### config.mk
export PLATFORM = asap7
export DESIGN_NAME = gpu_fetcher
export DESIGN_NICKNAME = d
export VERILOG_FILES = /design/src/rtl/gpu_fetcher.sv
export SDC_FILE = /design/constraint.sdc
export NUM_CORES = 1
export LEC_CHECK = 0
export ABC_CLOCK_PERIOD_IN_PS = 170
export BUFFER_PORTS_ARGS = -buffer_cell BUFx2_ASAP7_75t_R
export CORE_ASPECT_RATIO = 1.25
export CORE_MARGIN = 2
export CORE_UTILIZATION = 30
export CORNER = BC
export DETAILED_ROUTE_END_ITERATION = 10
export GPL_TIMING_DRIVEN = 0
export SKIP_CTS_REPAIR_TIMING = 1
export SLEW_MARGIN = 20
export SYNTH_ARGS = -nofsm -noshare
export SYNTH_HDL_FRONTEND = slang
export SYNTH_SLANG_ARGS = --single-unit
### constraint.sdc
# times in ps, capacitances in fF
create_clock -name clk -period 170 [get_ports clk]
set_input_delay 17 -clock clk [delete_from_list [all_inputs] [get_ports clk]]
set_output_delay 17 -clock clk [all_outputs]
set_load 0.5 [all_outputs]
### src/rtl/gpu_fetcher.sv
// gpu_fetcher: instruction fetch unit for a compute-unit core.
// Issues one val/rdy request per FETCH phase of the core, waits for the
// memory response, and holds the captured instruction until the next capture.
module gpu_fetcher #(
  parameter int PC_ADDR_WIDTH  = 8,
  parameter int INST_MSG_WIDTH = 16
) (
  input  logic                      clk,
  input  logic                      reset,
  input  logic [3:0]                cu_state,
  input  logic [PC_ADDR_WIDTH-1:0]  curr_pc,
  output logic [1:0]                fetch_state,
  output logic [INST_MSG_WIDTH-1:0] fetch_instr,
  input  logic                      fetch_req_rdy,
  output logic                      fetch_req_val,
  output logic [PC_ADDR_WIDTH-1:0]  fetch_req_addr,
  output logic                      fetch_resp_rdy,
  input  logic                      fetch_resp_val,
  input  logic [INST_MSG_WIDTH-1:0] fetch_resp_inst
);

  localparam logic [3:0] CU_FETCH = 4'd1;

  typedef enum logic [1:0] {
    IDLE    = 2'd0,
    REQ     = 2'd1,
    WAIT    = 2'd2,
    FETCHED = 2'd3
  } fetch_state_e;

  fetch_state_e state, state_next;
  logic         addr_load;
  logic         instr_load;
  logic         req_fire;
  logic         resp_fire;
  logic         cu_fetch;

  assign cu_fetch  = (cu_state == CU_FETCH);
  assign req_fire  = fetch_req_val  && fetch_req_rdy;
  assign resp_fire = fetch_resp_rdy && fetch_resp_val;

  // Handshake outputs depend only on the current state, never on rdy/val inputs.
  assign fetch_req_val  = (state == REQ);
  assign fetch_resp_rdy = (state == WAIT);
  assign fetch_state    = state;

  // State register; reset abandons any outstanding transaction.
  always_ff @(posedge clk or negedge reset) begin
    // NOTE: sequential state uses non-blocking assignments so every register
    // samples pre-edge values regardless of block ordering.
    if (!reset) state <= IDLE;
    else        state <= state_next;
  end

  // Next-state logic and register load enables.
  always_comb begin
    // NOTE: every output of this block gets a default first so no path
    // leaves a value unassigned, which would infer a latch.
    state_next = state;
    addr_load  = 1'b0;
    instr_load = 1'b0;
    unique case (state)
      IDLE: begin
        if (cu_fetch) begin
          addr_load  = 1'b1;
          state_next = REQ;
        end
      end
      REQ: begin
        if (req_fire) state_next = WAIT;
      end
      WAIT: begin
        if (resp_fire) begin
          instr_load = 1'b1;
          state_next = FETCHED;
        end
      end
      FETCHED: begin
        if (!cu_fetch) state_next = IDLE;
      end
      default: state_next = IDLE;
    endcase
  end

  // Request address is captured once in IDLE and held until the next fetch.
  always_ff @(posedge clk or negedge reset) begin
    if (!reset)         fetch_req_addr <= '0;
    else if (addr_load) fetch_req_addr <= curr_pc;
  end

  // Instruction register changes only on a response fire in WAIT.
  always_ff @(posedge clk or negedge reset) begin
    if (!reset)          fetch_instr <= '0;
    else if (instr_load) fetch_instr <= fetch_resp_inst;
  end

endmodule

-- Word level (Yosys, flattened, before mapping)
Cells that the tools add are included.
- flip-flop bits (word level): 26
- output and inout bits: 28
- equality and inequality tests: 8
- multiplexer cells: 9
- reductions and logical operators: 4
- operator list (cell ; count):
    $mux W2 ; 4
    $pmux W2 S4 ; 1
    $eq A2 B2 Y1 const B ; 2
    $eq A4 B1 Y1 const B ; 1
    $mux W1 ; 4
    $ne A2 B1 Y1 const B ; 2
    $ne A2 B2 Y1 const B ; 2
    $reduce_and A4 Y1 ; 1
    $eq A2 B1 Y1 const B ; 1
    $logic_and A1 B1 Y1 ; 2
    $logic_not A2 Y1 ; 1

-- Depth between registers and ports, before layout
Gate-level depths: netlist of the first run.
- depth in word-level cells: 4
- depth in mapped cells: 5

-- Worst setup path after synthesis of the first run
Ideal clock, no wire load.
- kind: reg-to-reg
- from: register state[0], in the netlist fetch_state[0]
- to: register fetch_instr[0]
- library setup time: 14.6 ps
- arrival time: 131.5 ps
- data required time: 155.4 ps
- setup slack: 23.8 ps
- cell stages (with the launch flop): 5
- buffers on the path: 2
- period minus slack after synthesis: 146.2 ps
- cell sequence: DFFASRHQNx1 -> BUFx4f -> BUFx2 -> AND4x1 -> AO21x2
- word-level cells in the longest chain between the ends: 4
- ends and longest elaborated chain (item ; RTL line ; source):
    from (decl) ; 31 ; fetch_state_e state, state_next;
    from (signal assigned) ; 52 ; else state <= state_next;
    $eq A2 B2 Y1 * ; 44, 62 ;
    $logic_and A1 B1 Y1 ; 40 ; assign resp_fire = fetch_resp_rdy && fetch_resp_val;
    $mux W1 ; 73 ; if (resp_fire) begin
    $mux W1 * ; 62 ; unique case (state)
    to (signal assigned) ; 94 ; else if (instr_load) fetch_instr <= fetch_resp_inst;
    to (decl) ; 13 ; output logic [INST_MSG_WIDTH-1:0] fetch_instr,
Every way passes the cells marked *; elsewhere a longest branch is shown, timed or not.
A chain may end at the register's enable or synchronous reset.

-- Worst setup path in the final report of the first run
- from: register state[0], in the netlist fetch_state[0]
- to: output fetch_resp_rdy
- word-level cells in the longest chain between the ends: 1
- ends and longest elaborated chain (item ; RTL line ; source):
    $eq A2 B2 Y1 ; 44 ; assign fetch_resp_rdy = (state == WAIT);
    to (decl) ; 17 ; output logic fetch_resp_rdy,
Every way passes these cells.

==> impl_metrics.csv, run 1 <==
group,metric,value,unit
run_status,status,"complete, no violations",
clocking,clk_pin_slew,29,ps
worst_setup_path,cp-start-kind,"register",
routing,post_drt_wl_per_cell,1.66,um
placement,gp_congestion,0.548,
routing,vias,1551,
yosys,synth_xor_area_share,0,%
timing,setup_violations,0,
yosys,yosysSeqAreaShare,53.0,%
worst_setup_path,r2r-start,"fetch_state[0]$_DFFE_PN0P_",
placement,io_buffers,58,
worst_hold_path,hp-class,"in -> reg",
yosys,syn_inst,124,
timing,clock_skew,2.66,ps
timing,tightest_slew,79.1,ps
worst_setup_path,rr_endpoint,"fetch_instr[2]$_DFFE_PN0P_",
routing,wl,484,um
yosys,synth-adder-area-share,0,%
floorplanning,rows,32,
worst_setup_path,end_kind,"output pin",
floorplanning,initial_core_util,30.9,%
layout,final_cell_mix,"BUFx2 (80), INVx1 (27), DFFASRHQNx1 (26), TIEHIx1 (26), AND4x1 (16)",
routing,drt_first_pass_iters,3,
placement,dpl.cell_count,271,
clocking,insertion_delay,36,ps
layout,regArea,9.86,um2
run,maxCapViolCount,0,
timing,post-route-period-util,94.6,%
routing,drc,0,
timing,holdWs,1.91,ps
floorplanning,coreArea,60.2,um2
grt,grt_pass1_wl,729,um
floorplanning,fp.dieW,11.0,um
worst_setup_path,ff2ff_setup_slack,22,ps
worst_hold_path,holdPathStages,3,
routing,via_per_inst,5.31,
power,power.density,38700,nW/um2
layout,area_growth,47.1,%
clocking,cts_max_path_buffers,2,
yosys,synth_compound_area_share,17.1,%
worst_hold_path,min_from,"fetch_resp_inst[0]",
yosys,synthArstFlopShare,100,%
yosys,synth_comb_area_leader,"simple AND/OR/NAND/NOR gates",
yosys,avgSynthCellArea,0.150,um2
routing,ant_nets,0,
layout,drive_gt1_share,50.0,%
layout,final_cells,292,
placement,post_dp_cell_area,25.8,um2
clocking,cts_tree,"done",
clocking,cts_sinks,26,
grt,grt_max_degree,27,
layout,final_area,27.4,um2
layout,final_util,45.4,%
clocking,cts_buffers,3,
worst_setup_path,path_class,"reg -> out",
power,p_leak,11.8,nW
clocking,htree_levels,1,
power,ir_drop,0.00557,V
yosys,yosysWarnings,1,
timing,totalNegativeSetupSlack,0,ps
timing,max_freq,6220,MHz
clocking,clk_root_buffer_cell,"BUFx2",
timing,hold_violations,0,
layout,nets,262,
worst_setup_path,arrival,144,ps
worst_setup_path,crit_fanout,19,
placement,dp_hpwl,380,um
worst_setup_path,timing.reg2reg.worst_path_depth,5,
layout,mostFrequentLayoutCell,"BUFx2",
yosys,netlist_area,18.6,um2
floorplanning,die_h,12.8,um
floorplanning,dieArea,141,um2
timing,finalMaxSlewViolations,0,
timing,final.min_clock_period,161,ps
yosys,ys_types,22,
grt,globalRouteOverflowTotal,0,
layout,nFillCells,347,
layout,multi_input_area,6.66,um2
yosys,synth-seq-cells,26,
timing,rsz0062_at_grt,"no",
layout,num_antenna_cells,0,
yosys,yosys.area_share.simple,18.7,%
grt,grt_pass1_vias,1403,
timing,relSlewSlack,75.3,%
floorplanning,ioPinCount,60,
routing,drt_iter0_markers,55,
grt,track_usage,3.99,%
yosys,synth_flop_cell,"DFFASRHQNx1",
worst_setup_path,required,153,ps
worst_hold_path,holdPathEnd,"fetch_instr[0]$_DFFE_PN0P_",
-- flip-flops by register name, indices dropped and copies added, names as in the netlist --
| name | flops |
|---|---|
| fetch_state | 2 |
| fetch_instr | 16 |
| fetch_req_addr | 8 |
-- per-layer routing --
layer  wire (um)  vias up  GRT usage [%]  part of all wire [%]
M5            26        0           1.53                   5.4
M6             0        0              0                     0
M2           197      818           8.62                    41
M1             -      611              -                     -
M4            67       27           3.13                    14
M7             0        -              0                     0
M3           192       95           6.58                    40
-- worst max path at each step --
stage / cells past startpoint / from / slack (ps) / endpoint
finish: 3 / fetch_state[0]$_DFFE_PN0P_ / 9 / fetch_resp_rdy
global route: 4 / fetch_state[1]$_DFFE_PN0P_ / 2 / fetch_resp_rdy
CTS: 4 / fetch_state[0]$_DFFE_PN0P_ / -25 / fetch_resp_rdy
detailed placement: 4 / fetch_state[0]$_DFFE_PN0P_ / 16 / fetch_instr[15]$_DFFE_PN0P_
global placement: 4 / fetch_state[0]$_DFFE_PN0P_ / 17 / fetch_instr[15]$_DFFE_PN0P_
floorplan: 4 / fetch_state[0]$_DFFE_PN0P_ / 24 / fetch_instr[0]$_DFFE_PN0P_
-- power breakdown --
part | internal, mW | switching [mW] | leakage (nW) | total, mW
logic | 0.299 | 0.251 | 8.66 | 0.550
clock network | 0.0243 | 0.0644 | 0.130 | 0.0887
registers | 0.384 | 0.0347 | 2.99 | 0.418
-- Yosys cell counts (2+ instances only) --
master        n  area, um2
AND2x2        2      0.175
AND4x1       16       1.63
AO21x1        6      0.525
AO21x2       10       1.02
AO31x2        2      0.467
BUFx2         4      0.292
BUFx6f        2      0.292
DFFASRHQNx1  26       9.86
INVx1        27       1.18
NAND2x1       2      0.175
OA21x2        9      0.919
OR5x1         8      0.933
-- area by class of cell --
| class | instances | share of cell area (%) |
|---|---|---|
| inverters | 29 | 4.85 |
| tie cells | 26 | 4.16 |
| clock buffers | 3 | 0.800 |
| plain buffers | 6 | 2.35 |
| multi-input cells | 61 | 24.4 |
| well taps | 64 | 6.82 |
| flip-flops and latches | 26 | 36.0 |
| repair buffers | 77 | 20.6 |
-- metrics by stage --
stage,power [mW],worst slack [ps]
final,1.06,9.24
after global routing,1.11,1.83
after CTS,1.05,-24.9
after detailed placement,0.966,16.2
after global placement,0.964,16.9
after floorplan,0.767,23.8
-- cell families (layout without fill, tap and decap cells) --
family	count (synthesis)	count (layout)
buf+inv	36	115
simple gates	32	32
compound gates	29	29
flops	26	26
other cells	1	26
-- worst max-delay path, cell delays in order (launching register included) --
cell	delay (ps)
DFFASRHQNx1	49
BUFx4f	26
AND2x2	19
BUFx2	12
(Power assumes the default switching activity.)
==> inputs of run 2 (changes only) <==
--- a/config.mk
+++ b/config.mk
@@ -13,6 +13,7 @@
 export CORNER = BC
 export DETAILED_ROUTE_END_ITERATION = 10
 export GPL_TIMING_DRIVEN = 0
+export SETUP_SLACK_MARGIN = 20.0
 export SKIP_CTS_REPAIR_TIMING = 1
 export SLEW_MARGIN = 20
 export SYNTH_ARGS = -nofsm -noshare
==> impl_metrics.csv, run 2 (synthesis gave the netlist of run 1 again) <==
group,metric,value,unit
clocking,cts_tree,"done",
floorplanning,coreArea,60.2,um2
worst_setup_path,crit_fanout,5,
grt,track_usage,3.99,%
worst_setup_path,rr_endpoint,"fetch_instr[2]$_DFFE_PN0P_",
layout,final_util,47.6,%
grt,globalRouteOverflowTotal,0,
layout,largest_register_ffs,16,
routing,ant_nets,0,
placement,io_buffers,58,
grt,grt_max_degree,27,
placement,dp_hpwl,380,um
floorplanning,dieArea,141,um2
floorplanning,ioPinCount,60,
placement,dpl.cell_count,271,
worst_setup_path,crit_top_cell,"BUFx6f",
floorplanning,rows,32,
clocking,clk_pin_slew,29,ps
run,maxCapViolCount,0,
timing,rsz0062_at_grt,"yes",
floorplanning,die_h,12.8,um
placement,gp_congestion,0.548,
clocking,cts_sinks,26,
layout,nets,271,
floorplanning,initial_core_util,30.9,%
routing,drt_first_pass_iters,3,
layout,area_growth,54.2,%
timing,max_freq,6300,MHz
timing,clock_skew,2.63,ps
timing,relSlewSlack,75.1,%
run_status,status,"complete, no violations",
routing,vias,1649,
timing,post-route-period-util,93.4,%
power,ir_drop,0.00617,V
worst_setup_path,end_kind,"output pin",
layout,largest_register,"fetch_instr",
worst_setup_path,cp-start-kind,"register",
clocking,htree_levels,1,
worst_setup_path,ff2ff_setup_slack,21,ps
layout,final_cell_mix,"BUFx2 (78), INVx1 (27), DFFASRHQNx1 (26), TIEHIx1 (26), AND4x1 (16)",
clocking,insertion_delay,36,ps
routing,post_drt_wl_per_cell,1.64,um
layout,drive_gt1_share,51.9,%
timing,final.min_clock_period,159,ps
timing,tightest_slew,79.8,ps
routing,drt_iter0_markers,49,
timing,finalMaxSlewViolations,0,
worst_setup_path,cpMaxStageDelayCell,"DFFASRHQNx1",
worst_setup_path,path_class,"reg -> out",
worst_setup_path,critPathLaunch,"fetch_state[0]$_DFFE_PN0P_",
power,power.density,40400,nW/um2
grt,grt_pass1_vias,1403,
worst_hold_path,min_from,"fetch_resp_val",
clocking,clk_root_buffer_cell,"BUFx2",
worst_setup_path,timing.reg2reg.worst_path_depth,5,
worst_hold_path,hp-class,"in -> reg",
timing,setup_violations,0,
worst_setup_path,cp_cell_sequence,"BUFx6f > BUFx12f > AND2x4 > BUFx6f",
clocking,cts_buffers,3,
worst_setup_path,r2r-start,"fetch_state[0]$_DFFE_PN0P_",
routing,wl,495,um
worst_setup_path,cp-endpoint,"fetch_resp_rdy",
clocking,cts_max_path_buffers,2,
worst_setup_path,required,153,ps
routing,drc,0,
routing,via_per_inst,5.48,
worst_setup_path,max_stage_delay,50,ps
layout,final_cells,301,
timing,hold_violations,0,
floorplanning,fp.dieW,11.0,um
layout,num_antenna_cells,0,
power,p_leak,13.2,nW
grt,grt_pass1_wl,729,um
layout,mostFrequentLayoutCell,"BUFx2",
worst_setup_path,arrival,142,ps
run 2: cell types whose count changed in the layout (fill, tap and decap cells not counted), sizes merged:
cell / delta
BUF: +9
run 2: where the power goes:
part / total, mW / internal (mW) / switching [mW]
Sequential: 0.419 / 0.384 / 0.0352
Clock: 0.0884 / 0.0243 / 0.0641
Combinational: 0.652 / 0.379 / 0.273
run 2: layout make-up:
class	instances	area (um2)
fill	340	31.5
sequential	26	9.86
multi-input combinational	61	6.78
timing repair buffer	85	6.49
tap	64	1.87
inverter	29	1.33
tie	26	1.14
buffer	7	0.991
clock buffer	3	0.219
run 2: worst max-delay path, delay by kind of cell (launching register included):
kind          cells  cell delay, ps
simple gates      1              13
flops             1              50
buf+inv           3              42
run 2: worst min path at each step:
stage,endpoint,slack [ps],cells past startpoint
2_1_floorplan,fetch_instr[0]$_DFFE_PN0P_,0.1,0
3_3_place_gp,fetch_instr[3]$_DFFE_PN0P_,33,1
3_5_place_dp,fetch_instr[2]$_DFFE_PN0P_,34,1
4_1_cts,fetch_instr[2]$_DFFE_PN0P_,-11,1
5_1_grt,fetch_instr[8]$_DFFE_PN0P_,0.4,3
6_report,fetch_instr[10]$_DFFE_PN0P_,2,3
run 2: through the flow:
stage	setup slack [ps]	cell area [um2]	power [mW]	hold slack, ps	setup TNS (ps)
after CTS	-24.9	26.0	1.05	-10.9	-28.5
after global routing	5.84	28.7	1.21	0.449	0
after global placement	16.9	25.8	0.964	33.5	0
final	11.2	28.7	1.16	2.34	0
after detailed placement	16.2	25.8	0.966	33.6	0
after floorplan	23.8	19.7	0.767	0.0965	0
run 2: metal layers:
metal	routed length [um]	GRT usage [%]
M2	202	8.62
M4	66	3.13
M5	27	1.53
M3	199	6.58
M6	0	0
M7	0	0
==> inputs of run 3 (changes only) <==
--- a/config.mk
+++ b/config.mk
@@ -5,10 +5,9 @@
 export SDC_FILE = /design/constraint.sdc
 export NUM_CORES = 1
 export LEC_CHECK = 0
-export ABC_CLOCK_PERIOD_IN_PS = 170
+export ABC_CLOCK_PERIOD_IN_PS = 200
 export BUFFER_PORTS_ARGS = -buffer_cell BUFx2_ASAP7_75t_R
 export CORE_ASPECT_RATIO = 1.25
-export CORE_MARGIN = 2
 export CORE_UTILIZATION = 30
 export CORNER = BC
 export DETAILED_ROUTE_END_ITERATION = 10
==> constraint.sdc (replaced) <==
# times in ps, capacitances in fF
create_clock -name clk -period 200 [get_ports clk]
set_input_delay 20 -clock clk [delete_from_list [all_inputs] [get_ports clk]]
set_output_delay 20 -clock clk [all_outputs]
set_load 0.5 [all_outputs]
==> impl_metrics.csv, run 3 (synthesis gave the netlist of run 1 again) <==
group,metric,value,unit
run_status,status,"complete, no violations",
floorplanning,die_h,10.8,um
layout,area_growth,43.2,%
placement,gp_congestion,0.520,
routing,via_per_inst,5.24,
power,pwr-share-clk,10.9,%
placement,io_buffers,58,
layout,mostFrequentLayoutCell,"BUFx2",
worst_setup_path,path_class,"reg -> out",
timing,setup_violations,0,
layout,final_cell_mix,"BUFx2 (66), INVx1 (27), DFFASRHQNx1 (26), TIEHIx1 (26), AND4x1 (16)",
routing,wl,402,um
power,p_total,0.922,mW
floorplanning,initial_core_util,30.9,%
power,pwr-share-seq,38.6,%
routing,drt_first_pass_iters,2,
worst_setup_path,path_buf_inv,3,
floorplanning,rows,32,
timing,post-route-period-util,85.4,%
clocking,cts_sinks,26,
worst_setup_path,cp_cell_sequence,"BUFx6f > BUFx3 > AND2x2 > BUFx2",
timing,totalNegativeSetupSlack,0,ps
layout,largest_register_ffs,16,
grt,grt_pass1_vias,1491,
power,internal-power,0.628,mW
power,p_leak,11.5,nW
timing,relSlewSlack,73.7,%
grt,globalRouteOverflowTotal,0,
timing,finalMaxSlewViolations,0,
layout,final_area,26.6,um2
placement,dpl.cell_count,271,
timing,clock_skew,2.67,ps
timing,holdWs,2.47,ps
routing,drc,0,
routing,post_drt_wl_per_cell,1.44,um
floorplanning,ioPinCount,60,
layout,multi_input_area,6.66,um2
layout,num_antenna_cells,0,
clocking,insertion_delay,36,ps
power,power.density,34600,nW/um2
layout,final_cells,280,
clocking,clk_root_buffer_cell,"BUFx2",
placement,post_dp_cell_area,25.8,um2
layout,largest_register,"fetch_instr",
floorplanning,coreArea,60.2,um2
grt,track_usage,5.19,%
worst_setup_path,required,180,ps
worst_setup_path,cp-start-kind,"register",
clocking,cts_buffers,3,
layout,regArea,9.86,um2
floorplanning,dieArea,97.6,um2
timing,final.min_clock_period,171,ps
clocking,cts_max_path_buffers,2,
power,ir_drop,0.00488,V
worst_setup_path,cp_top_family,"flip-flops",
routing,drt_iter0_markers,25,
power,p_comb_share,50.5,%
layout,drive_gt1_share,47.2,%
routing,ant_nets,0,
worst_setup_path,arrival,151,ps
timing,hold_violations,0,
power,power.share.switching,31.9,%
run,maxCapViolCount,0,
timing,rsz0062_at_grt,"no",
power,p_switching,0.294,mW
worst_setup_path,max_stage_delay,50,ps
grt,grt_max_degree,27,
routing,vias,1468,
worst_hold_path,hp-class,"in -> reg",
grt,grt_pass1_wl,644,um
floorplanning,fp.dieW,9.04,um
clocking,cts_tree,"done",
layout,nets,249,
worst_setup_path,end_kind,"output pin",
worst_setup_path,cpMaxStageDelayCell,"DFFASRHQNx1",
worst_setup_path,crit_fanout,10,
clocking,clk_pin_slew,30,ps
timing,max_freq,5850,MHz
placement,dp_hpwl,320,um
clocking,htree_levels,1,
timing,tightest_slew,84.0,ps
layout,nFillCells,364,
==> run 3: cell count changes in the layout (fill, tap and decap cells not counted), sizes merged <==
cell / change
BUF: -21
==> run 3: final cells by class <==
cell class	count	area share [%]
inverter	29	4.98
multi-input combinational	61	25.0
tie	26	4.27
clock buffer	4	1.48
timing repair buffer	63	17.4
buffer	7	2.79
sequential	26	37.0
tap	64	7.01
==> run 3: per-stage QoR <==
stage               worst slack, ps  utilization (%)
floorplan                      53.8                -
global route                   24.1             44.2
global placement               46.0             42.8
finish                         29.2             44.2
detailed placement             45.2             42.8
CTS                           0.277             43.5
==> run 3: metal layers <==
metal  vias up  wire length [um]  GRT usage, %  share of wire [%]
M1         586                 -             -                  -
M2         753               151          11.3                 38
M3         104               182          9.82                 45
M4          25                51          2.87                 13
M5           0                17          1.62                4.2
M6           0                 0             0                  0
M7           -                 0             0                  0
==> run 3: power groups by stage <==
stage | Sequential (mW) | Combinational [mW] | Clock (mW)
detailed placement | 0.372 | 0.442 | 0
global placement | 0.370 | 0.442 | 0
global route | 0.361 | 0.493 | 0.108
CTS | 0.366 | 0.444 | 0.103
finish | 0.356 | 0.465 | 0.100
floorplan | 0.367 | 0.285 | 0
==> run 3: final timing paths <==
path | cells past startpoint | end | slack [ps] | from
worst min-delay path | 3 | fetch_instr[6]$_DFFE_PN0P_ | 2 | fetch_resp_inst[6]
worst min register to register | 2 | fetch_instr[11]$_DFFE_PN0P_ | 48 | fetch_instr[11]$_DFFE_PN0P_
max in group asynchronous | 2 | fetch_instr[11]$_DFFE_PN0P_ | 177 | reset
worst max-delay path | 4 | fetch_resp_rdy | 29 | fetch_state[0]$_DFFE_PN0P_
min in group asynchronous | 2 | fetch_instr[1]$_DFFE_PN0P_ | 3 | reset
worst max register to register | 4 | fetch_req_addr[4]$_DFFE_PN0P_ | 48 | fetch_state[0]$_DFFE_PN0P_
==> run 3: worst register-to-register path, stage delays in order, from the launching register on <==
cell         delay (ps)
DFFASRHQNx1          50
BUFx6f               16
BUFx3                17
AND5x2               36
OA21x2               21
